## src/rtl/seq_alu.sv

```systemverilog
// ---------------------------------------------------------------------------
// seq_alu -- sequential ALU with a valid/ready handshake on both sides.
//
// Non-multiply operations finish on the edge that accepts them. MUL runs a
// shift-and-add loop that takes one multiplier bit per cycle.
//
// Ports
//   clk        sole clock, rising edge
//   rst_n      asynchronous active-low reset
//   in_valid   request present
//   in_ready   block can accept a request (high only in IDLE)
//   op         4-bit opcode
//   a, b       WIDTH-bit operands
//   out_valid  result and flags valid (high only in DONE)
//   out_ready  consumer takes the result
//   result     registered WIDTH-bit result
//   zero, neg, carry, ovf   registered flags
// ---------------------------------------------------------------------------
module seq_alu #(
   parameter int WIDTH = 8
) (
   input  logic             clk,
   input  logic             rst_n,
   input  logic             in_valid,
   output logic             in_ready,
   input  logic [3:0]       op,
   input  logic [WIDTH-1:0] a,
   input  logic [WIDTH-1:0] b,
   output logic             out_valid,
   input  logic             out_ready,
   output logic [WIDTH-1:0] result,
   output logic             zero,
   output logic             neg,
   output logic             carry,
   output logic             ovf
);

   localparam int SHW = $clog2(WIDTH);

   localparam logic [1:0] S_IDLE = 2'd0;
   localparam logic [1:0] S_MUL  = 2'd1;
   localparam logic [1:0] S_DONE = 2'd2;

   localparam logic [3:0] OP_OR   = 4'd1;
   localparam logic [3:0] OP_AND  = 4'd2;
   localparam logic [3:0] OP_XOR  = 4'd3;
   localparam logic [3:0] OP_NOT  = 4'd4;
   localparam logic [3:0] OP_ADD  = 4'd5;
   localparam logic [3:0] OP_SHL  = 4'd6;
   localparam logic [3:0] OP_PASS = 4'd7;
   localparam logic [3:0] OP_SUB  = 4'd8;
   localparam logic [3:0] OP_SHR  = 4'd9;
   localparam logic [3:0] OP_MUL  = 4'd10;

   // The counter runs 0..WIDTH: WIDTH iterations, then one edge to publish.
   localparam logic [SHW:0] CNT_LAST = (SHW+1)'(WIDTH);
   localparam logic [SHW:0] CNT_ONE  = (SHW+1)'(1);

   logic [1:0]         state;
   logic [2*WIDTH-1:0] mcand;
   logic [2*WIDTH-1:0] prod;
   logic [WIDTH-1:0]   mplier;
   logic [SHW:0]       cnt;

   logic [WIDTH-1:0]   alu_res;
   logic               alu_c;
   logic               alu_v;
   logic [WIDTH:0]     wide;
   logic [SHW-1:0]     sh;

   assign in_ready  = (state == S_IDLE);
   assign out_valid = (state == S_DONE);
   assign sh        = b[SHW-1:0];

   // Single-cycle datapath, evaluated from the live inputs so that the
   // result can be registered on the accept edge itself. Shifts go through
   // a WIDTH+1 bit vector so the extra bit holds the last bit shifted out
   // (and stays 0 for a zero shift amount).
   always_comb begin
      alu_res = '0;
      alu_c   = 1'b0;
      alu_v   = 1'b0;
      wide    = '0;
      case (op)
         OP_OR:   alu_res = a | b;
         OP_AND:  alu_res = a & b;
         OP_XOR:  alu_res = a ^ b;
         OP_NOT:  alu_res = ~a;
         OP_PASS: alu_res = a;
         OP_ADD: begin
            wide    = {1'b0, a} + {1'b0, b};
            alu_res = wide[WIDTH-1:0];
            alu_c   = wide[WIDTH];
            alu_v   = (a[WIDTH-1] == b[WIDTH-1]) && (wide[WIDTH-1] != a[WIDTH-1]);
         end
         OP_SUB: begin
            wide    = {1'b0, a} + {1'b0, ~b} + (WIDTH+1)'(1);
            alu_res = wide[WIDTH-1:0];
            alu_c   = wide[WIDTH];
            alu_v   = (a[WIDTH-1] != b[WIDTH-1]) && (wide[WIDTH-1] != a[WIDTH-1]);
         end
         OP_SHL: begin
            wide    = {1'b0, a} << sh;
            alu_res = wide[WIDTH-1:0];
            alu_c   = wide[WIDTH];
         end
         OP_SHR: begin
            wide    = {a, 1'b0} >> sh;
            alu_res = wide[WIDTH:1];
            alu_c   = wide[0];
         end
         default: ;
      endcase
   end

   // Control FSM plus the multiply loop. Result and flags only change on
   // the accept edge (non-MUL) or the final MUL edge, so they hold steady
   // throughout DONE regardless of what the inputs do.
   always_ff @(posedge clk or negedge rst_n) begin
      if (!rst_n) begin
         state  <= S_IDLE;
         mcand  <= '0;
         prod   <= '0;
         mplier <= '0;
         cnt    <= '0;
         result <= '0;
         zero   <= 1'b1;
         neg    <= 1'b0;
         carry  <= 1'b0;
         ovf    <= 1'b0;
      end else begin
         case (state)
            S_IDLE: begin
               if (in_valid) begin
                  if (op == OP_MUL) begin
                     mcand  <= {{WIDTH{1'b0}}, a};
                     mplier <= b;
                     prod   <= '0;
                     cnt    <= '0;
                     state  <= S_MUL;
                  end else begin
                     result <= alu_res;
                     zero   <= (alu_res == '0);
                     neg    <= alu_res[WIDTH-1];
                     carry  <= alu_c;
                     ovf    <= alu_v;
                     state  <= S_DONE;
                  end
               end
            end
            S_MUL: begin
               if (cnt == CNT_LAST) begin
                  result <= prod[WIDTH-1:0];
                  zero   <= (prod[WIDTH-1:0] == '0);
                  neg    <= prod[WIDTH-1];
                  carry  <= |prod[2*WIDTH-1:WIDTH];
                  ovf    <= 1'b0;
                  state  <= S_DONE;
               end else begin
                  if (mplier[0]) begin
                     prod <= prod + mcand;
                  end
                  mcand  <= mcand << 1;
                  mplier <= mplier >> 1;
                  cnt    <= cnt + CNT_ONE;
               end
            end
            S_DONE: begin
               if (out_ready) begin
                  state <= S_IDLE;
               end
            end
            default: state <= S_IDLE;
         endcase
      end
   end

endmodule

```

## config.mk

```make
export PLATFORM = ihp-sg13g2
export DESIGN_NAME = seq_alu
export DESIGN_NICKNAME = d
export VERILOG_FILES = /design/src/rtl/seq_alu.sv
export SDC_FILE = /design/constraint.sdc
export NUM_CORES = 1
export LEC_CHECK = 0
export BUFFER_PORTS_ARGS = -buffer_cell sg13g2_buf_2
export CORE_AREA = 20 20 120 222
export DETAILED_ROUTE_END_ITERATION = 8
export DIE_AREA = 0 0 140 242
export PLACE_DENSITY = 0.7
export SYNTH_ARGS = -nofsm -noshare
export SYNTH_HDL_FRONTEND = slang
export SYNTH_SLANG_ARGS = --single-unit
```

## constraint.sdc

```tcl
create_clock -name clk -period 2 [get_ports clk]
set_clock_uncertainty 0.1 [all_clocks]
set_input_delay 0.1 -clock clk [delete_from_list [all_inputs] [get_ports clk]]
set_output_delay 0.1 -clock clk [all_outputs]
set_load 0.05 [all_outputs]
```

Word-level counts from Yosys, hierarchy flattened
Cells that the tools add are included.

Add/sub/neg operators: 5. Equality and inequality tests: 24. Shift-type cells: 2. Multiplexer cells: 45. Bitwise gates (word level): 5. Reductions and logical operators: 11.

Operators with widths (count): two-way mux 16 bit (7); case mux 8 bit (9 select lines) (1); case mux 16 bit (2 select lines) (2); two-way mux 8 bit (6); case mux 8 bit (2 select lines) (2); adder 8 x 8 -> 9 bit (2); adder 16 bit (1); equality test 4 x 3 -> 1 bit, second input constant (4); equality test 4 bit, second input constant (4); logical NOT 8 bit (2); NOT 8 bit (2); two-way mux 1 bit (12); two-way mux 4 bit (3); inequality test 2 bit, second input constant (5); case mux 1 bit (2 select lines) (5); adder 9 x 1 -> 9 bit, second input constant (1); << shifter 8 x 3 -> 9 bit (1); right shift 9 x 3 -> 9 bit (1); bitwise AND 8 bit (1); equality test 4 x 2 -> 1 bit, second input constant (2); two-way mux 2 bit (4); OR 8 bit (1); case mux 4 bit (2 select lines) (1); AND reduction 4 bit (2); other kinds (16) (20).

Register bits after elaboration: 58. Input bits: 24. Output and inout bits: 14. Logic and storage cells: 102.

Longest topological paths before layout
Gate-level depths: netlist of run 1.

Word-level depth: 9. Gate-level depth with buffers: 14. Mapped depth without buffers: 10.

Worst setup path before layout of run 1
OpenSTA, ideal clock, no wires.

Kind: register to register. From: register mcand[0]. To: register prod[15]. Setup time: 0.119 ns. Arrival time: 1.676 ns. Required time: 1.781 ns. Path slack: 0.105 ns. Cell stages (with the launch flop): 13. Buffers on the path: 2. Clock period less this slack: 1.895 ns. Path through: dfrbpq_1 -> buf_16 -> a21oi_2 -> a221oi_1 -> buf_2 -> o21ai_1 -> nand3_1 -> a221oi_1 -> nor4_1 -> nor4_2 -> xor2_1 -> mux2_1 -> a21o_1.

Cells in the longest elaborated chain, start to end: 4.

RTL lines: start, declared (line 60) `logic [2*WIDTH-1:0] mcand;`; start signal, assigned (line 136) `mcand <= {{WIDTH{1'b0}}, a};`; start signal, assigned (line 163) `mcand <= mcand << 1;`; adder 16 bit (line 161) `prod <= prod + mcand;`; two-way mux 16 bit (line 160) `if (mplier[0]) begin`; two-way mux 16 bit (line 152) `if (cnt == CNT_LAST) begin`; case mux 16 bit (2 select lines) (line 132) `case (state)`; end signal, assigned (line 161); end, declared (line 61) `logic [2*WIDTH-1:0] prod;`.

Every way passes these cells. The select of a mux whose other input is x is not followed. A chain may end at the register's enable or synchronous reset.

Final worst setup path of run 1
From: register prod[0]. To: register prod[15].

Cells in the longest elaborated chain, start to end: 4.

RTL lines (line): adder 16 bit (161); two-way mux 16 bit (160); two-way mux 16 bit (152); case mux 16 bit (2 select lines) (132).

Every way passes these cells. The select of a mux whose other input is x is not followed.

==> results_dict.tcl, run 1 <==
set metrics [dict create \
    run_status "finished, violations left" \
    violations "fanout limit, setup timing" \
    fillers 1160 \
    crit_fanout 5 \
    drt_iter0_drc 590 \
    placed_cell_area_sq_mm 0.0100 \
    crit_family "simple AND/OR/NAND/NOR gates" \
    cts.sink_count 57 \
    final-hold-violation-count 0 \
    cts-htree-levels 4 \
    yosys.area.top_type "dfrbpq_1" \
    synth_seq_cells 57 \
    cp_num_buf_inv 1 \
    comb_power_share_pct 22.0 \
    nWellTaps 0 \
    syn-num-nets 780 \
    antenna_found_initial 0 \
    slowest_delay_ns 0.25 \
    grt_busiest_layer "Metal2" \
    required_ns 2.08 \
    fin_crit_sh_pct 103 \
    rows 52 \
    via_count 5976 \
    diodes 0 \
    port_buffers 37 \
    multi_input_area_sq_mm 0.00591 \
    cts_buffers 17 \
    layout-drive-gt1-share_pct 11.0 \
    grt_start_max_net_pins 17 \
    groute.usage.overall_pct 9.56 \
    first_pass_iters 4 \
    cts_tree "built" \
    slowest_stage "a221oi_1" \
    design.core.area_sq_mm 0.0196 \
    timing.rr.start "prod[0]" \
    clk_pin_slew_ns 0.03 \
    powerDensity_mw_per_mm2 443 \
    drv_fanout 1 \
    p_int_uw 3570 \
    gr-total-overflow 0 \
    cp.arrival_ns 2.13 \
    clock_latency_ns 0.29 \
    synth_top_cell_area_share_pct 28.6 \
    cap_viol_max_count 0 \
    clockRootBuffer "buf_8" \
    metal3_usage_pct 10.0 \
    ys_types 37 \
    vias_per_cell 6.98 \
    grt_pass1_vias 5364 \
    grt_pass1_wl_mm 36.0 \
    worstHoldStart "b[3]" \
    worstHoldEndpoint "mplier[3]" \
    metal4_usage_pct 2.28 \
    rsz0062_at_grt "yes" \
    start_util_pct 49.7 \
    area.sequential_sq_mm 0.00280 \
    drc_errors 0 \
    netlist_instances 756 \
    setup_slack_ns -0.0534 \
    rr_endpoint "prod[15]" \
    num-nets-final 875 \
    p_sw_share_pct 26.5 \
    p_clk_share_pct 33.9 \
    ys_warn_count 1 \
    seqPwrFrac_pct 44.1 \
    die_h_um 242 \
    drt-total-wl_mm 23.7 \
    antenna_left 0 \
    boundaryPins 38 \
    avgRoutedWirePerCell_um 27.7 \
    crit_path_start_kind "flip-flop" \
    path_cells "nand3_1 > a221oi_1 > nand4_1 > nand3_1 > a221oi_1 > buf_2 > nor4_1 > nor4_2 > xor2_1 > mux2_1 > a21o_1" \
    area_delta_synth_final_pct 12.4 \
    p_switching_uw 1290 \
    dpl_worst_slack_ns -0.0172 \
    syn_avg_cell_area_sq_um 12.9 \
    critPathKind "flip-flop to flip-flop" \
    fmaxAchievable_ghz 0.487 \
    hpwl_mm 19.2 \
    min_period_ns 2.05 \
    slew_headroom_pct 83.7 \
    synth.area.top_cells "dfrbpq_1 (29%), o21ai_1 (8.5%), a21oi_1 (6.2%), nand2_1 (5.9%), mux2_1 (5.4%)" \
    ys_seq_area_share_pct 28.6 \
    max_slew.worst_pin.slew_ns 0.409 \
    rrSetupSlack_ns -0.05 \
    die_x_um 140 \
    cp-end-kind "flip-flop" \
    cts_buffer_depth 2 \
    final_area_sq_mm 0.0110 \
    final-setup-viol-count 2 \
    drv_slew 0 \
    die-area_sq_mm 0.0339 \
    netlist_area_sq_mm 0.00976 \
    metal2_usage_pct 28.6 \
    power.leakage_uw 0.595 \
    hold_depth 3 \
    worstRegToRegCells 11 \
    ir_worst_vdd_mv 8.05 \
    hold_path_class "input pin to flip-flop" \
    gp_congestion 0.535 \
]
synth_stat cells, drive strengths merged:
cell type	instances
o21ai	91
buf	82
nand2	80
a21oi	71
dfrbpq	57
nor2	55
nand3	38
inv	37
mux2	29
and2	23
a21o	21
a22oi	20
nor3	20
nor2b	17
or2	17
xnor2	17
nand4	16
a221oi	15
nor4	11
nand2b	10
xor2	10
and3	5
and4	4
or3	4
mux4	3
or4	2
nand3b	1
how the worst max path moves through the flow:
| stage | from | to | slack [ns] | cells after the start |
|---|---|---|---|---|
| detailed placement | prod[0] | prod[14] | -0.02 | 10 |
| global route | mcand[2] | prod[15] | -0.13 | 12 |
| finish | prod[0] | prod[15] | -0.05 | 11 |
| global placement | prod[0] | prod[15] | 0.08 | 10 |
| floorplan | mcand[0] | prod[15] | 0.11 | 12 |
| CTS | mcand[2] | prod[15] | 0.004 | 10 |
repair_timing:
item / CTS / global route
hold endpoints to repair: 8 / 0
setup buffers: 1 / 11
resized for setup: 0 / 10
pin swaps: 2 / 11
setup endpoints to repair: 3 / 5
hold buffers: 3 / 0
power groups by stage:
stage                     clock [uW]  sequential, uW  combinational (uW)
after detailed placement           0            2150                1020
after floorplan                    0            2120                 859
after CTS                       1660            2140                1030
final                           1650            2140                1070
after global routing            1710            2170                1170
after global placement             0            2140                 994
registers in the layout, indices dropped and copies added, names as in the netlist:
name and cells:
cnt 4, state 2, ovf 1, prod 16, mcand 16, zero 1, result 8, mplier 8
carry 1
stage by stage:
stage / std cells / hold WS (ns) / setup TNS (ns) / utilization, % / power, uW
after floorplan: 756 / 0.0970 / 0 / - / 2980
after global placement: 817 / 0.174 / 0 / 51.0 / 3130
after detailed placement: 817 / 0.184 / -0.0389 / 51.0 / 3170
after CTS: 845 / 0.00814 / 0 / 55.3 / 4830
after global routing: 856 / 0.0146 / -0.353 / 55.9 / 5050
final: 856 / 0.0171 / -0.0665 / 55.9 / 4860
worst min-delay path: cells and delay by family:
kind | cells | cell delay, ns
AOI/OAI and AO/OA | 2 | 0.15
buffers and inverters | 1 | 0.12
kinds of logic (layout without fill, tap and decap cells):
logic type / Yosys count / after routing / synth area share [%]
compound gates: 218 / 218 / 22.5
xor+xnor: 27 / 27 / 4.02
buf+inv: 119 / 219 / 11.2
flops: 57 / 57 / 28.6
mux: 32 / 32 / 6.56
simple gates: 303 / 303 / 27.2
area by class of cell:
type | count | share of cell area, %
multi-input combinational | 580 | 53.8
inverter | 37 | 1.84
clock inverter | 7 | 0.347
timing repair buffer | 158 | 11.6
sequential | 57 | 25.5
clock buffer | 17 | 6.83
cells in the final DEF, fill, tap and decap left out, drive strengths merged:
cell type | netlist | final
a21oi | 71 | 71
and3 | 5 | 5
nor2 | 55 | 55
a22oi | 20 | 20
and4 | 4 | 4
xor2 | 10 | 10
nor2b | 17 | 17
mux4 | 3 | 3
o21ai | 91 | 91
nand4 | 16 | 16
xnor2 | 17 | 17
or4 | 2 | 2
inv | 37 | 44
nor3 | 20 | 20
nand2 | 80 | 80
dlygate4sd3 | 0 | 3
or3 | 4 | 4
nand3 | 38 | 38
or2 | 17 | 17
nand2b | 10 | 10
a21o | 21 | 21
nor4 | 11 | 11
dfrbpq | 57 | 57
mux2 | 29 | 29
nand3b | 1 | 1
a221oi | 15 | 15
buf | 82 | 172
and2 | 23 | 23
metal layers:
metal,vias to the layer above,routed length [um]
Metal4,0,3570
Metal2,2727,12700
Metal1,2880,-
Metal3,369,7440
Metal5,-,0
Power figures use the tool's default switching activity.
==> inputs of run 2 (changes only) <==
Settings changed: BUFFER_PORTS_ARGS -buffer_cell sg13g2_buf_2 to default, DONT_BUFFER_PORTS from default to 1, PLACE_DENSITY 0.7 to default.
Clock period 2 ns to 2.31 ns, I/O delays scaled along.
==> run 2 against run 1 <==
  * The flow finishes with violations (fanout limit)
  * Flip-flop and latch count unchanged
  * Clock power down 13%
  * Final area down 5.9%
  * Power down 16%
  * Fmax down 0.87%
  * Sequential share of layout area up 1.5 points
  * Die area unchanged
  * Hold slack better by 0.0073 ns
  * Critical path type unchanged
  * Largest cell class unchanged
  * Highest routed layer is now Metal5
==> results_dict.tcl, run 2 (synthesized netlist as in run 1, its figures left out) <==
set metrics [dict create \
    gp_congestion 0.523 \
    drv_fanout 1 \
    drc_errors 0 \
    first_pass_iters 5 \
    fin_tns_setup_ns 0 \
    crit_path_start_kind "flip-flop" \
    hold_path_class "input pin to flip-flop" \
    final-hold-violation-count 0 \
    start_util_pct 49.7 \
    cts-htree-levels 4 \
    highest_layer "Metal5" \
    power.leakage_uw 0.626 \
    antenna_left 0 \
    path_cells "a21oi_2 > a221oi_1 > buf_1 > o21ai_1 > nand3_1 > a221oi_1 > nor4_1 > nor4_2 > xor2_1 > mux2_1 > a21o_1" \
    gr-total-overflow 0 \
    powerDensity_mw_per_mm2 395 \
    critPathKind "flip-flop to flip-flop" \
    design.core.area_sq_mm 0.0196 \
    fmaxAchievable_ghz 0.483 \
    cts_buffers 17 \
    drt-total-wl_mm 24.4 \
    slowest_delay_ns 0.26 \
    area.sequential_sq_mm 0.00279 \
    cap_viol_max_count 0 \
    hold_slack_ns 0.0245 \
    multi_input_area_sq_mm 0.00588 \
    crit_fanout 7 \
    area_delta_synth_final_pct 5.85 \
    ir_worst_vdd_mv 7.00 \
    metal2Wirelength_mm 12.9 \
    wl_metal4_mm 3.97 \
    final_common_cell "o21ai_1" \
    avgRoutedWirePerCell_um 31.8 \
    final-setup-viol-count 0 \
    final_cell_mix "o21ai_1 (91), nand2_1 (80), a21oi_1 (67), dfrbpq_1 (57), nor2_1 (55)" \
    fillers 1194 \
    slowest_stage "a221oi_1" \
    slew_headroom_pct 81.1 \
    die_h_um 242 \
    clk_pin_slew_ns 0.03 \
    crit_path_frequent_cell "a221oi_1" \
    drv_slew 0 \
    hold_depth 4 \
    run_status "finished, violations left" \
    final_area_sq_mm 0.0103 \
    num-nets-final 787 \
    port_buffers 0 \
    grt_start_max_net_pins 58 \
    cts.sink_count 57 \
    wl_metal3_mm 7.50 \
    fin_crit_sh_pct 89.7 \
    rsz0062_at_grt "no" \
    vias_per_cell 7.40 \
    hpwl_mm 18.6 \
    cts_tree "built" \
    min_period_ns 2.07 \
    clock_latency_ns 0.29 \
    drt_iter0_drc 490 \
    nWellTaps 0 \
    cp-end-kind "flip-flop" \
    layout-drive-gt1-share_pct 4.43 \
    rows 52 \
    grt_pass1_vias 5006 \
    groute.usage.overall_pct 9.79 \
    grt_pass1_wl_mm 36.0 \
    worstRegToRegCells 11 \
    via_count 5686 \
    cp.arrival_ns 2.15 \
    boundaryPins 38 \
    max_slew.worst_pin.slew_ns 0.473 \
    die_x_um 140 \
    placed_cell_area_sq_mm 0.00916 \
    violations "fanout limit" \
    diodes 0 \
    reg.largest.list "mcand: 16 flops, prod: 16 flops" \
    required_ns 2.39 \
    cts_buffer_depth 2 \
    antenna_found_initial 0 \
    clockRootBuffer "buf_8" \
    die-area_sq_mm 0.0339 \
]
## run 2: cell types whose count changed in the layout (fill, tap and decap cells not counted), sizes merged
cell and change:
dlygate4sd3 +15, buf -103
## run 2: final cells by class
type                       instances  area share [%]
multi-input combinational        580            56.9
inverter                          37            1.95
sequential                        57            27.0
clock inverter                     7           0.369
timing repair buffer              70            6.51
clock buffer                      17            7.25
## run 2: routing by layer
metal / track usage [%] / vias up
Metal1: - / 2702
Metal2: 28.2 / 2604
Metal3: 9.80 / 373
Metal4: 4.02 / 7
Metal5: 0 / -
## run 2: worst paths after layout
kind,startpoint,end,slack (ns)
max,mcand[0],prod[15],0.24
min,a[1],mcand[1],0.02
max reg2reg,mcand[0],prod[15],0.24
min reg2reg,mplier[6],mplier[6],0.18
max in group asynchronous,rst_n,mcand[4],0.94
min in group asynchronous,rst_n,prod[15],0.39
## run 2: what timing repair did
| action | 4_1_cts | 5_1_grt |
|---|---|---|
| hold buffers | 18 | 0 |
| setup buffers | 0 | 2 |
| setup endpoints to repair | 0 | 2 |
| gates resized for setup | 0 | 0 |
| endpoints found under the hold margin | 71 | 0 |
## run 2: worst max-delay path, delay by kind of cell, from the launching register on
| family | cells | cell delay [ns] |
|---|---|---|
| compound gates | 5 | 0.74 |
| xor+xnor | 1 | 0.14 |
| simple gates | 3 | 0.46 |
| buf+inv | 1 | 0.10 |
| mux | 1 | 0.17 |
| flops | 1 | 0.24 |
## run 2: where the power goes
| group | switching (uW) | internal, uW |
|---|---|---|
| combinational | 384 | 310 |
| clock | 386 | 1040 |
| sequential | 281 | 1680 |
| total | 1050 | 3030 |
## run 2: metrics by stage
stage                     instances  power (uW)  utilization (%)  worst slack, ns
after global placement          714        2580             46.7            0.241
final                           768        4080             52.7            0.239
after detailed placement        714        2600             46.7            0.169
after global routing            768        4240             52.7           0.0908
after CTS                       756        4090             52.2            0.175
after floorplan                 756        2580                -            0.415
